## src/rtl/sequencer_pkg.sv

```systemverilog
// rtl/sequencer_pkg.sv - shared encodings and instruction routing for stage_sequencer
package sequencer_pkg;

    typedef enum logic [2:0] {
        IDLE      = 3'd0,
        FETCH     = 3'd1,
        DECODE    = 3'd2,
        EXECUTE   = 3'd3,
        MEM       = 3'd4,
        WRITEBACK = 3'd5,
        HALT      = 3'd6
    } state_t;

    localparam logic [1:0] OP_R = 2'b00;
    localparam logic [1:0] OP_J = 2'b01;
    localparam logic [1:0] OP_I = 2'b10;
    localparam logic [1:0] OP_S = 2'b11;

    localparam logic [4:0] FUNC_ANDI   = 5'd0;
    localparam logic [4:0] FUNC_ADDI   = 5'd1;
    localparam logic [4:0] FUNC_LW     = 5'd2;
    localparam logic [4:0] FUNC_SW     = 5'd3;
    localparam logic [4:0] FUNC_BEQ    = 5'd4;
    localparam logic [4:0] FUNC_J      = 5'd0;
    localparam logic [4:0] FUNC_JAL    = 5'd1;
    localparam logic [4:0] FUNC_RS_MAX = 5'd3;

    localparam logic [1:0] PC_INC = 2'b00;
    localparam logic [1:0] PC_BR  = 2'b01;
    localparam logic [1:0] PC_JMP = 2'b10;

    typedef enum logic [2:0] {
        RT_WB      = 3'd0,
        RT_MEM     = 3'd1,
        RT_BEQ     = 3'd2,
        RT_JMP     = 3'd3,
        RT_ILLEGAL = 3'd4
    } route_t;

    // Where an instruction goes after EXECUTE; anything undefined retires as a faulting NOP.
    function automatic route_t route_of(input logic [1:0] op, input logic [4:0] func);
        route_t r;
        r = RT_ILLEGAL;
        case (op)
            OP_R, OP_S: if (func <= FUNC_RS_MAX) r = RT_WB;
            OP_I: begin
                if (func == FUNC_ANDI || func == FUNC_ADDI)   r = RT_WB;
                else if (func == FUNC_LW || func == FUNC_SW)  r = RT_MEM;
                else if (func == FUNC_BEQ)                    r = RT_BEQ;
            end
            OP_J: if (func == FUNC_J || func == FUNC_JAL) r = RT_JMP;
            default: r = RT_ILLEGAL;
        endcase
        return r;
    endfunction

endpackage

```

## src/rtl/wait_timer.sv

```systemverilog
// rtl/wait_timer.sv - ready-wait counter with timeout compare, shared by FETCH and MEM
module wait_timer #(
    parameter int TIMEOUT = 255,
    parameter int CNT_W   = 8
) (
    input  logic clk,
    input  logic reset,
    input  logic i_active,
    input  logic i_ready,
    input  logic i_clear,
    output logic o_expired
);

    localparam logic [CNT_W-1:0] LIMIT = CNT_W'((TIMEOUT > 0) ? TIMEOUT - 1 : 0);

    logic [CNT_W-1:0] r_count;

    always_ff @(posedge clk or posedge reset) begin
        if (reset) begin
            r_count <= '0;
        end else if (i_clear) begin
            r_count <= '0;
        end else if (i_active && !i_ready) begin
            r_count <= r_count + 1'b1;
        end
    end

    // Fires on the waiting cycle that would bring the count up to TIMEOUT; ready wins a tie.
    assign o_expired = (TIMEOUT != 0) && i_active && !i_ready && (r_count == LIMIT);

endmodule

```

## src/rtl/stage_sequencer.sv

```systemverilog
// rtl/stage_sequencer.sv - multi-cycle stage control FSM; RETIRE_COUNT_EN adds the retired counter
module stage_sequencer
    import sequencer_pkg::*;
#(
    parameter int TIMEOUT = 255,
    parameter int CNT_W   = 8
) (
    input  logic        clk,
    input  logic        reset,
    input  logic        start,
    input  logic [1:0]  op,
    input  logic [4:0]  func,
    input  logic        stop,
    input  logic        alu_zero,
    input  logic        imem_ready,
    input  logic        dmem_ready,
    output logic        FetchEnable,
    output logic        DecodeEnable,
    output logic        ExecuteEnable,
    output logic        MemEnable,
    output logic        WriteBackEnable,
    output logic        mem_read,
    output logic        mem_write,
    output logic        pc_write,
    output logic [1:0]  pc_sel,
    output logic        halted,
    output logic        fault,
    output logic [31:0] retired
);

    state_t r_state;
    state_t w_next;
    route_t w_route;
    logic   w_final;
    logic   w_wait_active;
    logic   w_wait_ready;
    logic   w_expired;

    assign w_route       = route_of(op, func);
    assign w_wait_active = (r_state == FETCH) || (r_state == MEM);
    assign w_wait_ready  = (r_state == FETCH) ? imem_ready : dmem_ready;

    wait_timer #(
        .TIMEOUT (TIMEOUT),
        .CNT_W   (CNT_W)
    ) u_wait_timer (
        .clk       (clk),
        .reset     (reset),
        .i_active  (w_wait_active),
        .i_ready   (w_wait_ready),
        .i_clear   (w_next != r_state),
        .o_expired (w_expired)
    );

    always_comb begin
        w_next    = r_state;
        w_final   = 1'b0;
        mem_read  = 1'b0;
        mem_write = 1'b0;
        pc_sel    = PC_INC;
        pc_write  = 1'b0;
        case (r_state)
            IDLE:    if (start) w_next = FETCH;
            FETCH: begin
                if (imem_ready)     w_next = DECODE;
                else if (w_expired) w_next = HALT;
            end
            DECODE:  w_next = EXECUTE;
            EXECUTE: begin
                case (w_route)
                    RT_WB:  w_next = WRITEBACK;
                    RT_MEM: w_next = MEM;
                    RT_BEQ: begin
                        w_final = 1'b1;
                        pc_sel  = alu_zero ? PC_BR : PC_INC;
                    end
                    RT_JMP: begin
                        w_final = 1'b1;
                        pc_sel  = PC_JMP;
                    end
                    default: w_final = 1'b1;
                endcase
            end
            MEM: begin
                mem_read  = (func == FUNC_LW);
                mem_write = (func == FUNC_SW);
                if (dmem_ready) begin
                    if (func == FUNC_LW) w_next  = WRITEBACK;
                    else                 w_final = 1'b1;
                end else if (w_expired) begin
                    w_next = HALT;
                end
            end
            WRITEBACK: w_final = 1'b1;
            default:   w_next  = HALT;
        endcase
        if (w_final) begin
            pc_write = 1'b1;
            w_next   = stop ? HALT : FETCH;
        end
    end

    always_ff @(posedge clk or posedge reset) begin
        if (reset) begin
            r_state         <= IDLE;
            FetchEnable     <= 1'b0;
            DecodeEnable    <= 1'b0;
            ExecuteEnable   <= 1'b0;
            MemEnable       <= 1'b0;
            WriteBackEnable <= 1'b0;
            halted          <= 1'b0;
            fault           <= 1'b0;
        end else begin
            r_state         <= w_next;
            FetchEnable     <= (w_next == FETCH);
            DecodeEnable    <= (w_next == DECODE);
            ExecuteEnable   <= (w_next == EXECUTE);
            MemEnable       <= (w_next == MEM);
            WriteBackEnable <= (w_next == WRITEBACK);
            halted          <= (w_next == HALT);
            if (w_expired || (r_state == EXECUTE && w_route == RT_ILLEGAL)) begin
                fault <= 1'b1;
            end
        end
    end

`ifdef RETIRE_COUNT_EN
    logic [31:0] r_retired;

    always_ff @(posedge clk or posedge reset) begin
        if (reset) begin
            r_retired <= '0;
        end else if (pc_write) begin
            r_retired <= r_retired + 32'd1;
        end
    end

    assign retired = r_retired;
`else
    assign retired = '0;
`endif

endmodule

```

## config.mk

```make
export PLATFORM = asap7
export DESIGN_NAME = stage_sequencer
export DESIGN_NICKNAME = d
export VERILOG_FILES = /design/src/rtl/sequencer_pkg.sv /design/src/rtl/wait_timer.sv /design/src/rtl/stage_sequencer.sv
export SDC_FILE = /design/constraint.sdc
export NUM_CORES = 1
export LEC_CHECK = 0
export BUFFER_PORTS_ARGS = -buffer_cell BUFx2_ASAP7_75t_R
export CORE_ASPECT_RATIO = 1.1
export CORE_MARGIN = 2.5
export CORE_UTILIZATION = 50
export CORNER = WC
export DETAILED_ROUTE_END_ITERATION = 7
export MAX_ROUTING_LAYER = M5
export PLACE_DENSITY = 0.91
export SLEW_MARGIN = 25
export SYNTH_ARGS = -nofsm -noshare
export SYNTH_HDL_FRONTEND = slang
export SYNTH_SLANG_ARGS = --single-unit
```

## constraint.sdc

```tcl
# times in ps, capacitances in fF
create_clock -name clk -period 600 [get_ports clk]
set_input_delay 90 -clock clk [delete_from_list [all_inputs] [get_ports clk]]
set_output_delay 90 -clock clk [all_outputs]
set_load 0.5 [all_outputs]
```

# [Word-level counts from Yosys, hierarchy flattened]
# Cells that the tools add are included.
[word_totals] ff_bits=18 in_bits=14 output_inout_bits=44 wordCells=78
[op_classes] add_sub_neg=1 n_lt_le_gt_ge=1 eq_ne=24 muxes=28 n_reduce_logical=15
[op_table] op="2-to-1 mux 3 bit" count=12
[op_table] op="== test 3 x 2 -> 1 bit, second input constant" count=6
[op_table] op="== test 3 bit, second input constant" count=6
[op_table] op="one-hot mux 3 bit (6 select lines)" count=1
[op_table] op="2-to-1 mux 8 bit" count=2
[op_table] op="== test 5 x 2 -> 1 bit, second input constant" count=2
[op_table] op="== test 3 x 1 -> 1 bit, second input constant" count=3
[op_table] op="one-hot mux 3 bit (3 select lines)" count=1
[op_table] op="adder 8 x 1 -> 8 bit, second input constant" count=1
[op_table] op="== test 8 bit, second input constant" count=1
[op_table] op="2-to-1 mux 1 bit" count=8
[op_table] op="zero test 3 bit" count=2
[op_table] op="one-hot mux 3 bit (2 select lines)" count=1
[op_table] op="== test 5 x 1 -> 1 bit, second input constant" count=1
[op_table] op="== test 5 x 3 -> 1 bit, second input constant" count=1
[op_table] op="<= comparator 5 x 2 -> 1 bit, second input constant" count=1
[op_table] op="zero test 5 bit" count=1
[op_table] op="== test 2 bit, second input constant" count=2
[op_table] op="logical OR 1 bit" count=4
[op_table] op="one-hot mux 2 bit (2 select lines)" count=1
[op_table] op="OR reduction 2 bit" count=2
[op_table] op="logical AND 1 bit" count=3
[op_table] op="!= test 3 bit" count=1
[op_table] op="one-hot mux 1 bit (3 select lines)" count=1
[op_table] op="5 further kinds" count=5

# [Longest topological paths before layout]
# Gate-level depths: netlist of the first run.
[depth] word_depth=12 ltp_mapped=9 depth_no_buf=8

# [Modules after synthesis]
# From an unflattened synthesis of the first run, not the netlist that was laid out.
[unflattened] cells_unflattened=167 area_unflattened_um2=20.208
[modules_own_cells] module="stage_sequencer" instances=1 cells_each=127 area_per_inst_um2=14.128 seq_area_each_um2=3.791
[modules_own_cells] module="wait_timer" instances=1 cells_each=40 area_per_inst_um2=6.080 seq_area_each_um2=3.033

# [Worst setup path before layout of the first run]
# Ideal clock, no wire load.
[synth_timing] kind="reg-to-reg" startpoint="register r_state[1]" endpoint="register u_wait_timer.r_count[7]" setup_ps=35.0 arrival_time_ps=445.5 required_time_ps=565.0 path_slack_ps=119.5 stages_incl_launch_ff=8 period_less_slack_ps=480.5 cell_sequence="DFFASRHQNx1 -> BUFx3 -> INVx1 -> OR4x1 -> AO211x2 -> OR5x1 -> XOR2x2 -> AND3x2"
[synth_between] elab_chain_cells=11 elab_cells_between_ends=23 classes_between="eq/ne (6); mux (11); reduce/logical (6)"
[synth_rtl] element="from (decl)" line="stage_sequencer.sv:31" text="state_t r_state;"
[synth_rtl] element="from (signal assigned)" line="stage_sequencer.sv:114" text="r_state <= w_next;"
[synth_rtl] element="== test 3 x 1 -> 1 bit" line="stage_sequencer.sv:40, stage_sequencer.sv:41, stage_sequencer.sv:62"
[synth_rtl] element="2-to-1 mux 1 bit" line="stage_sequencer.sv:41" text="assign w_wait_ready = (r_state == FETCH) ? imem_ready : dmem_ready;"
[synth_rtl] element="zero test 1 bit" line="wait_timer.sv:23, wait_timer.sv:29"
[synth_rtl] element="logical AND 1 bit" line="wait_timer.sv:23, wait_timer.sv:29"
[synth_rtl] element="logical AND 1 bit" line="wait_timer.sv:29" text="assign o_expired = (TIMEOUT != 0) && i_active && !i_ready && (r_count == LIMIT);"
[synth_rtl] element="2-to-1 mux 3 bit" line="stage_sequencer.sv:66, stage_sequencer.sv:90"
[synth_rtl] element="2-to-1 mux 3 bit (on tied branches)" line="stage_sequencer.sv:87, stage_sequencer.sv:65"
[synth_rtl] element="one-hot mux 3 bit (6 select lines)" line="stage_sequencer.sv:62" text="case (r_state)"
[synth_rtl] element="2-to-1 mux 3 bit" line="stage_sequencer.sv:97" text="if (w_final) begin"
[synth_rtl] element="!= test 3 bit" line="stage_sequencer.sv:51" text=".i_clear (w_next != r_state),"
[synth_rtl] element="2-to-1 mux 8 bit / nonzero test 2 bit (equally long branches)"
[synth_rtl] element="to (signal assigned)" line="wait_timer.sv:24" text="r_count <= r_count + 1'b1;"
[synth_rtl] element="to (decl)" line="wait_timer.sv:16" text="logic [CNT_W-1:0] r_count;"
# Parallel ways exist; a longest one is shown, timed or not.
# A chain may end at the register's enable or synchronous reset.

# [Final worst setup path of the first run]
[layout_timing] startpoint="register r_state[0]" endpoint="output pc_write"
[layout_between] elab_chain_cells=3 elab_cells_between_ends=5 classes_between="eq/ne (3); mux (2)"
[layout_rtl] element="== test 3 bit / == test 3 x 2 -> 1 bit (equally long branches)" line="stage_sequencer.sv:62"
[layout_rtl] element="one-hot mux 1 bit (3 select lines) (*)" line="stage_sequencer.sv:62"
[layout_rtl] element="2-to-1 mux 1 bit (*)" line="stage_sequencer.sv:97"
[layout_rtl] element="to (decl)" line="stage_sequencer.sv:24" text="output logic pc_write,"
# Mark *: on every way between the ends. The rest lies on a longest branch, timed or not.

==> reports/results.ini, run 1 <==
[floorplan]
dieArea_um2 = 127
rows = 23
die_w_um = 11.0
start_util_pct = 53.3
pin_count = 58
die_h_um = 11.6
coreArea_um2 = 36.9

[worst_setup_path]
crit_required_ps = 510
worstReg2RegEnd = u_wait_timer.r_count[7]$_DFFE_PP0P_
reg2reg_slack_ps = 73
critPathKind = flip-flop to output port
rr_startpoint = r_state[2]$_DFF_PP0_
rr_worst_depth = 6
end_kind = output port
path_max_fanout = 8
worstPathArrival_ps = 439
startpoint = r_state[0]$_DFF_PP0_
crit_path_start_kind = flip-flop

[place]
place_area_um2 = 22.4
dp_cells = 244
port_buffers = 25
place_hpwl_um = 367
place.gp.congestion = 0.545

[sta]
maxSlewViolCount = 0
skew_ps = 5.97
min_period_over_period_pct = 88.1
final_hold_viol_count = 0
tns_ps = 0
max_freq_mhz = 1890
relSlewSlack_pct = 68.6
worst_pin_slew_ps = 100
rsz0062_at_grt = false
final-setup-viol-count = 0
period_minus_slack_ps = 529

[pwr]
leakage_uw = 0.245
vdd_drop_max_uv = 895
power_density_mw_per_mm2 = 1670
power_uw = 38.3

[routing]
m3_length_um = 170
routed_wl_um = 417
drcViolationCount = 0
num_vias = 1391
wl_m2_um = 130
vias_per_cell = 5.56
drt-wirelength-per-cell_um = 1.67
m4WireLength_um = 76
ant_nets = 0
first_pass_iters = 4
first_iter_violations = 50

[synth]
yosys.area.top_type = DFFASRHQNx1
synthCells = 159
synth_most_common_cell = BUFx2
yosysUniqueCellTypes = 36
synth_flop_cell = DFFASRHQNx1
yosys-top-cells-area = DFFASRHQNx1, BUFx2, INVx1
seq_area_frac_synth_pct = 34.7
ys_warn_count = 1
synthArstFlopShare_pct = 100
syn_area_per_cell_um2 = 0.124
ys_top_cells_by_count = BUFx2, DFFASRHQNx1, INVx1
synthesis.area_um2 = 19.7
synth_top_area_share_pct = 34.7
ys_ff_latch = 18

[cts]
clkSinkCount = 18
ctsHoldBuffers = 0
htree_num_levels = 1
clk_latency_ps = 66
clk_pin_slew_ps = 46
cts_tree = done
ctsResizeCount = 0
clk_path_buf_depth = 2
numCtsBuffers = 3
cts_setup_buffers = 0
cts_root_buf = BUFx2

[run_status]
status = finished, final reports clean

[cells_and_area]
fin_area_um2 = 23.0
drive_above_1_share_pct = 31.9
finish.utilization_pct = 62.4
syn_to_final_growth_pct = 17.0
fin_nets = 219
antennaDiodeCount = 0
final_cells = 250

[worst_hold_path]
hold_path_class = input pin to async pin

[flow_run]
max-cap-violations = 0

[grt]
grt_usage_pct = 4.97
top_usage_layer = M2
grt_pass1_wl_um = 628
grt_pass1_vias = 1229
grt.m4_usage_pct = 3.00
grt_max_degree = 19
grt.overflow.total = 0
grt_use_m2_pct = 6.91
grtUsagem3_pct = 6.62

-- cells by family (layout without fill, tap and decap cells) --
group	Yosys count	in the layout	share of synthesized area, %
other cells	2	50	0.445
compound gates	20	20	12.8
xor+xnor	4	4	3.26
simple gates	59	59	30.5
buf+inv	56	53	18.4
flops	18	18	34.7
-- worst max-delay path, cell delays in order (launching register included) --
cell,delay (ps)
DFFASRHQNx1,129
INVx1,56
OR4x1,79
AOI22x1,46
INVx4,28
BUFx2,34
-- layout make-up --
class	count	area, um^2
multi-input combinational	83	9.14
clock buffer	4	0.394
sequential	18	6.82
tap	46	1.34
timing repair buffer	29	2.17
inverter	20	0.948
fill	217	13.9
tie	50	2.19
-- sequential cells by signal, indices dropped and copies added, names as in the netlist --
signal / flops
DecodeEnable: 1
WriteBackEnable: 1
ExecuteEnable: 1
u_wait_timer.r_count: 8
halted: 1
MemEnable: 1
fault: 1
r_state: 3
FetchEnable: 1
-- metrics by stage --
step           setup slack (ps)  hold slack, ps
2_1_floorplan               119             104
3_3_place_gp               90.5             108
3_5_place_dp               83.3             108
4_1_cts                    71.1            64.7
5_1_grt                    51.5            26.9
6_report                   71.4            31.5
-- worst max-delay path by stage --
stage | endpoint | slack, ps | cells past startpoint
detailed placement | u_wait_timer.r_count[7]$_DFFE_PP0P_ | 83 | 6
floorplan | u_wait_timer.r_count[7]$_DFFE_PP0P_ | 119 | 7
finish | pc_write | 71 | 5
global placement | u_wait_timer.r_count[7]$_DFFE_PP0P_ | 91 | 6
global route | pc_write | 51 | 5
CTS | pc_write | 71 | 5
-- layer usage --
layer  part of all wire [%]  up-vias
M4                       18       29
M6                        0        0
M1                        -      545
M7                        0        -
M3                       41      105
M2                       31      712
M5                      9.4        0
-- cell usage in the layout (no fill, tap or decap), types with 2 or more instances in the layout --
master	instances
TIELOx1	32
BUFx2	30
DFFASRHQNx1	18
TIEHIx1	18
INVx1	18
NAND2x1	9
AO21x1	7
OR3x1	6
OR4x1	6
AND2x2	6
AND3x1	6
XOR2x2	4
AND3x2	4
AND4x2	4
OA211x2	3
NOR2x1	3
AND4x1	3
OR5x1	2
NOR3x1	2
AO211x2	2
OR2x2	2
OAI21x1	2
NAND3x1	2
-- power by group --
group	switching (uW)	internal (uW)
Clock	8.05	8.39
Combinational	3.36	1.50
Sequential	0	16.8
Total	11.4	26.7
Note: power is estimated with default switching activity, not from simulation.
==> run 2, diff against run 1 <==
--- a/config.mk
+++ b/config.mk
@@ -8,11 +8,11 @@
 export BUFFER_PORTS_ARGS = -buffer_cell BUFx2_ASAP7_75t_R
 export CORE_ASPECT_RATIO = 1.1
 export CORE_MARGIN = 2.5
-export CORE_UTILIZATION = 50
+export CORE_UTILIZATION = 45
 export CORNER = WC
 export DETAILED_ROUTE_END_ITERATION = 7
 export MAX_ROUTING_LAYER = M5
-export PLACE_DENSITY = 0.91
+export PLACE_DENSITY = 0.84
 export SLEW_MARGIN = 25
 export SYNTH_ARGS = -nofsm -noshare
 export SYNTH_HDL_FRONTEND = slang
==> reports/results.ini, run 2 (same netlist as run 1, synthesis figures left out) <==
[place]
place_hpwl_um = 372  ; +1.2%
port_buffers = 25  ; unchanged
place.gp.congestion = 0.523  ; -3.9%
dp_cells = 247  ; +1.2%

[pwr]
vdd_drop_max_uv = 412  ; -54%
power_density_mw_per_mm2 = 1480  ; -11%
leakage_uw = 0.241  ; -1.6%
power_uw = 33.6  ; -12%

[routing]
wl_m2_um = 119  ; -8.5%
routed.top_layer = M5
m4WireLength_um = 91  ; +20%
ant_nets = 0  ; unchanged
drt-wirelength-per-cell_um = 1.68  ; +0.48%
m3_length_um = 177  ; +4.1%
vias_per_cell = 5.41  ; -2.7%
first_pass_iters = 2  ; -2
routed_wl_um = 419  ; +0.48%
first_iter_violations = 49  ; -2.0%
num_vias = 1353  ; -2.7%
drcViolationCount = 0  ; unchanged

[cts]
clk_latency_ps = 66  ; about the same
clk_pin_slew_ps = 48  ; +2 ps
clk_path_buf_depth = 2  ; unchanged
numCtsBuffers = 3  ; unchanged
htree_num_levels = 1  ; unchanged
cts_setup_buffers = 0  ; unchanged
ctsResizeCount = 0  ; unchanged
clkSinkCount = 18  ; unchanged
ctsHoldBuffers = 0  ; unchanged
cts_root_buf = BUFx2
cts_tree = done

[worst_setup_path]
crit_path_max_incr_delay_ps = 122  ; -7 ps
crit_path_start_kind = flip-flop
crit_required_ps = 642  ; +132 ps
timing.critical_path.cells = BUFx2, OR4x1, AO211x2, OR5x1, XOR2x2, AND3x2
cp_slowest_cell = DFFASRHQNx1
path_max_fanout = 9  ; +1
rr_worst_depth = 6  ; unchanged
worstPathArrival_ps = 553  ; +115 ps
path_depth = 6  ; +1
path_delay_family = simple AND/OR/NAND/NOR gates
critPathBufInv = 1  ; -2
critPathKind = flip-flop to flip-flop
end_kind = flip-flop

[run_status]
status = finished, final reports clean

[cells_and_area]
drive_above_1_share_pct = 31.7  ; -0.18 points
final_common_cell = TIELOx1
antennaDiodeCount = 0  ; unchanged
finish.utilization_pct = 56.1  ; -6.3 points
top_register = u_wait_timer.r_count
final_cells = 250  ; unchanged
syn_to_final_growth_pct = 15.8
largest_register_ffs = 8  ; unchanged
fin_nets = 218  ; -0.46%
fillers = 230  ; +6.0%
biggestRegsByFlops = u_wait_timer.r_count: 8 flops, r_state: 3 flops
layout_common_cells = TIELOx1, BUFx2, DFFASRHQNx1, TIEHIx1, INVx1

[floorplan]
rows = 24  ; +4.3%
die_h_um = 11.9  ; +3.1%
start_util_pct = 48.5  ; -4.9 points
coreArea_um2 = 40.6  ; +10%
die_w_um = 11.3  ; +2.9%
pin_count = 58  ; unchanged
dieArea_um2 = 135  ; +6.1%

[sta]
maxSlewViolCount = 0  ; unchanged
min_period_over_period_pct = 85.3  ; -2.8 points
relSlewSlack_pct = 64.5  ; -4.1 points
tns_ps = 0  ; unchanged
max_freq_mhz = 1950  ; +3.3%
rsz0062_at_grt = false
final_hold_viol_count = 0  ; unchanged
period_minus_slack_ps = 512  ; -17.0 ps
worst_pin_slew_ps = 114  ; +13.1 ps
final-setup-viol-count = 0  ; unchanged
skew_ps = 7.88  ; +1.91 ps

[grt]
grt_max_degree = 19  ; unchanged
grt_pass1_vias = 1318  ; +7.2%
grt.overflow.total = 0  ; unchanged
grt_pass1_wl_um = 637  ; +1.4%
grt_usage_pct = 4.88  ; -0.089 points

[worst_hold_path]
hold_path_class = input pin to async pin

[flow_run]
max-cap-violations = 0  ; unchanged

run 2: cell count changes in the layout (fill, tap and decap cells not counted):
cell,previous run,this run
BUFx3,1,0
BUFx4f,1,0
INVx1,18,17
INVx2,0,1
BUFx8,1,0
BUFx2,30,31
run 2: worst paths after layout:
path | startpoint | endpoint | slack, ps
min reg2reg | fault$_DFFE_PP0P_ | fault$_DFFE_PP0P_ | 106
max | r_state[0]$_DFF_PP0_ | u_wait_timer.r_count[7]$_DFFE_PP0P_ | 88
max in group asynchronous | reset | DecodeEnable$_DFF_PP0_ | 522
min | reset | u_wait_timer.r_count[4]$_DFFE_PP0P_ | 41
min in group clk | stop | r_state[1]$_DFF_PP0_ | 72
max reg2reg | r_state[0]$_DFF_PP0_ | u_wait_timer.r_count[7]$_DFFE_PP0P_ | 88
run 2: through the flow:
| stage | setup slack, ps | hold slack, ps | cell area, um^2 |
|---|---|---|---|
| 2_1_floorplan | 119 | 104 | 21.8 |
| 3_3_place_gp | 96.5 | 107 | 22.5 |
| 3_5_place_dp | 90.4 | 107 | 22.5 |
| 4_1_cts | 85.4 | 69.4 | 22.8 |
| 5_1_grt | 71.7 | 44.3 | 22.8 |
| 6_report | 88.5 | 40.5 | 22.8 |
run 2: cell type report:
cell class / count / area [um^2] / area share (%)
timing repair buffer: 28 / 2.04 / 8.96
tap: 48 / 1.40 / 6.15
clock buffer: 3 / 0.219 / 0.960
inverter: 20 / 0.962 / 4.23
sequential: 18 / 6.82 / 30.0
multi-input combinational: 83 / 9.14 / 40.1
tie: 50 / 2.19 / 9.60
run 2: power by group:
part           switching, uW  internal (uW)  total, uW
Clock                   7.93           4.05       12.0
Sequential                 0           16.8       16.8
Combinational           3.33           1.29       4.82
Total                   11.3           22.1       33.6
run 2: layer usage:
metal	track usage [%]	vias up
M7	-	-
M6	-	0
M5	1.99	0
M4	3.45	26
M3	6.78	104
M2	6.41	681
M1	-	542
run 2: worst reg2reg max path, stage delays in order (launching register included):
cell and delay (ps):
DFFASRHQNx1 122, BUFx2 60, OR4x1 79, AO211x2 51, OR5x1 83, XOR2x2 55
AND3x2 40
==> run 3, diff against run 2 <==
--- a/config.mk
+++ b/config.mk
@@ -5,14 +5,14 @@
 export SDC_FILE = /design/constraint.sdc
 export NUM_CORES = 1
 export LEC_CHECK = 0
-export BUFFER_PORTS_ARGS = -buffer_cell BUFx2_ASAP7_75t_R
 export CORE_ASPECT_RATIO = 1.1
 export CORE_MARGIN = 2.5
 export CORE_UTILIZATION = 45
 export CORNER = WC
 export DETAILED_ROUTE_END_ITERATION = 7
+export DONT_BUFFER_PORTS = 1
 export MAX_ROUTING_LAYER = M5
-export PLACE_DENSITY = 0.84
+export PLACE_DENSITY = 0.72
 export SLEW_MARGIN = 25
 export SYNTH_ARGS = -nofsm -noshare
 export SYNTH_HDL_FRONTEND = slang
==> reports/results.ini, run 3 (same netlist as run 1, synthesis figures left out) <==
[cts]
ctsHoldBuffers = 0  ; unchanged
clk_path_buf_depth = 2  ; unchanged
clkSinkCount = 18  ; unchanged
cts_setup_buffers = 0  ; unchanged
htree_num_levels = 1  ; unchanged
clk_latency_ps = 65  ; about the same
ctsResizeCount = 0  ; unchanged
clk_pin_slew_ps = 46  ; about the same
cts_tree = done
numCtsBuffers = 3  ; unchanged
cts_root_buf = BUFx2

[floorplan]
start_util_pct = 48.5  ; unchanged
dieArea_um2 = 135  ; unchanged
pin_count = 58  ; unchanged
coreArea_um2 = 40.6  ; unchanged
die_h_um = 11.9  ; unchanged
die_w_um = 11.3  ; unchanged
rows = 24  ; unchanged

[pwr]
power_uw = 36.6  ; +8.8%
power_density_mw_per_mm2 = 1740  ; +18%
vdd_drop_max_uv = 797  ; +94%
leakage_uw = 0.205  ; -15%

[cells_and_area]
fillers = 239  ; +3.9%
antennaDiodeCount = 0  ; unchanged
largest_register_ffs = 8  ; unchanged
multiInputGateArea_um2 = 9.14  ; unchanged
drive_above_1_share_pct = 22.0  ; -9.6 points
fin_nets = 192  ; -12%
final_cells = 225  ; -10%
ff_latch_area_um2 = 6.82  ; unchanged
final_common_cell = TIELOx1
biggestRegsByFlops = u_wait_timer.r_count: 8 flops, r_state: 3 flops
top_register = u_wait_timer.r_count
layout_common_cells = TIELOx1, DFFASRHQNx1, TIEHIx1, INVx1, NAND2x1
syn_to_final_growth_pct = 7.04

[grt]
grt_usage_pct = 5.03  ; +0.15 points
grt_max_degree = 19  ; unchanged
grt_pass1_vias = 1225  ; -7.1%
grt_pass1_wl_um = 645  ; +1.3%
grt.overflow.total = 0  ; unchanged

[sta]
relSlewSlack_pct = 62.2  ; -2.3 points
maxSlewViolCount = 0  ; unchanged
final_hold_viol_count = 0  ; unchanged
final-setup-viol-count = 0  ; unchanged
skew_ps = 5.57  ; -2.32 ps
max_freq_mhz = 1900  ; -2.8%
period_minus_slack_ps = 526  ; +14.9 ps
min_period_over_period_pct = 87.7  ; +2.5 points
rsz0062_at_grt = false
worst_pin_slew_ps = 121  ; +7.34 ps
tns_ps = 0  ; unchanged

[routing]
m3_length_um = 190  ; +7.3%
vias_per_cell = 5.70  ; +5.3%
ant_nets = 0  ; unchanged
drcViolationCount = 0  ; unchanged
routed.top_layer = M5
first_pass_iters = 2  ; unchanged
routed_wl_um = 439  ; +4.8%
wl_m2_um = 125  ; +5.0%
num_vias = 1282  ; -5.2%
drt-wirelength-per-cell_um = 1.95  ; +16%
m4WireLength_um = 76  ; -16%
first_iter_violations = 63  ; +29%

[place]
place.gp.congestion = 0.568  ; +8.6%
dp_cells = 221  ; -11%
place_hpwl_um = 381  ; +2.7%
port_buffers = 0  ; -100%

[run_status]
status = finished, final reports clean

[flow_run]
max-cap-violations = 0  ; unchanged

[worst_hold_path]
hold_path_class = input pin to async pin

[worst_setup_path]
critPathBufInv = 1  ; unchanged
timing.critical_path.cells = INVx1, OR4x1, AO211x2, OR5x1, XOR2x2, AND3x2
startpoint = r_state[2]$_DFF_PP0_
crit_path_max_incr_delay_ps = 131  ; +9 ps
crit_required_ps = 640  ; -2 ps
path_delay_family = simple AND/OR/NAND/NOR gates
worstPathArrival_ps = 567  ; +13 ps
crit_path_start_kind = flip-flop
path_max_fanout = 8  ; -1
end_kind = flip-flop
critPathKind = flip-flop to flip-flop
cp_slowest_cell = DFFASRHQNx1
rr_startpoint = r_state[2]$_DFF_PP0_

[run 3: changes by cell type in the layout (fill, tap and decap cells not counted)]
cell / previous run / this run
BUFx2: 31 / 5
BUFx8: 0 / 1
[run 3: path summary, 6_finish.rpt]
check	end	slack, ps	depth (start not counted)
max	u_wait_timer.r_count[7]$_DFFE_PP0P_	74	6
min	MemEnable$_DFF_PP0_	15	1
max reg2reg	u_wait_timer.r_count[7]$_DFFE_PP0P_	74	6
min reg2reg	fault$_DFFE_PP0P_	106	2
max in group asynchronous	fault$_DFFE_PP0P_	551	1
min in group clk	r_state[1]$_DFF_PP0_	34	2
[run 3: layout make-up]
class / count / share of cell area [%]
sequential: 18 / 32.4
timing repair buffer: 2 / 0.693
inverter: 20 / 4.57
tap: 48 / 6.65
tie: 50 / 10.4
clock buffer: 4 / 1.87
multi-input combinational: 83 / 43.4
[run 3: layer usage]
layer / up-vias / track usage, %
M1: 491 / -
M2: 659 / 6.30
M3: 99 / 7.36
M4: 33 / 3.23
M5: 0 / 2.24
M6: 0 / -
M7: - / -
[run 3: power by group]
part           switching [uW]  leakage (uW)  internal, uW
registers                   0        0.0374          16.8
logic                    2.50         0.161         0.430
clock network            8.26       0.00613          8.39
[run 3: per-stage QoR]
stage / instance area, um^2 / util, % / hold WS (ps) / setup slack, ps
after floorplan: 21.8 / - / 104 / 119
after global placement: 20.6 / 50.9 / 108 / 95.6
after detailed placement: 20.6 / 50.9 / 108 / 83.1
after CTS: 21.0 / 51.8 / 31.4 / 75.8
after global routing: 21.1 / 51.9 / 11.7 / 53.5
final: 21.1 / 51.9 / 15.0 / 73.6
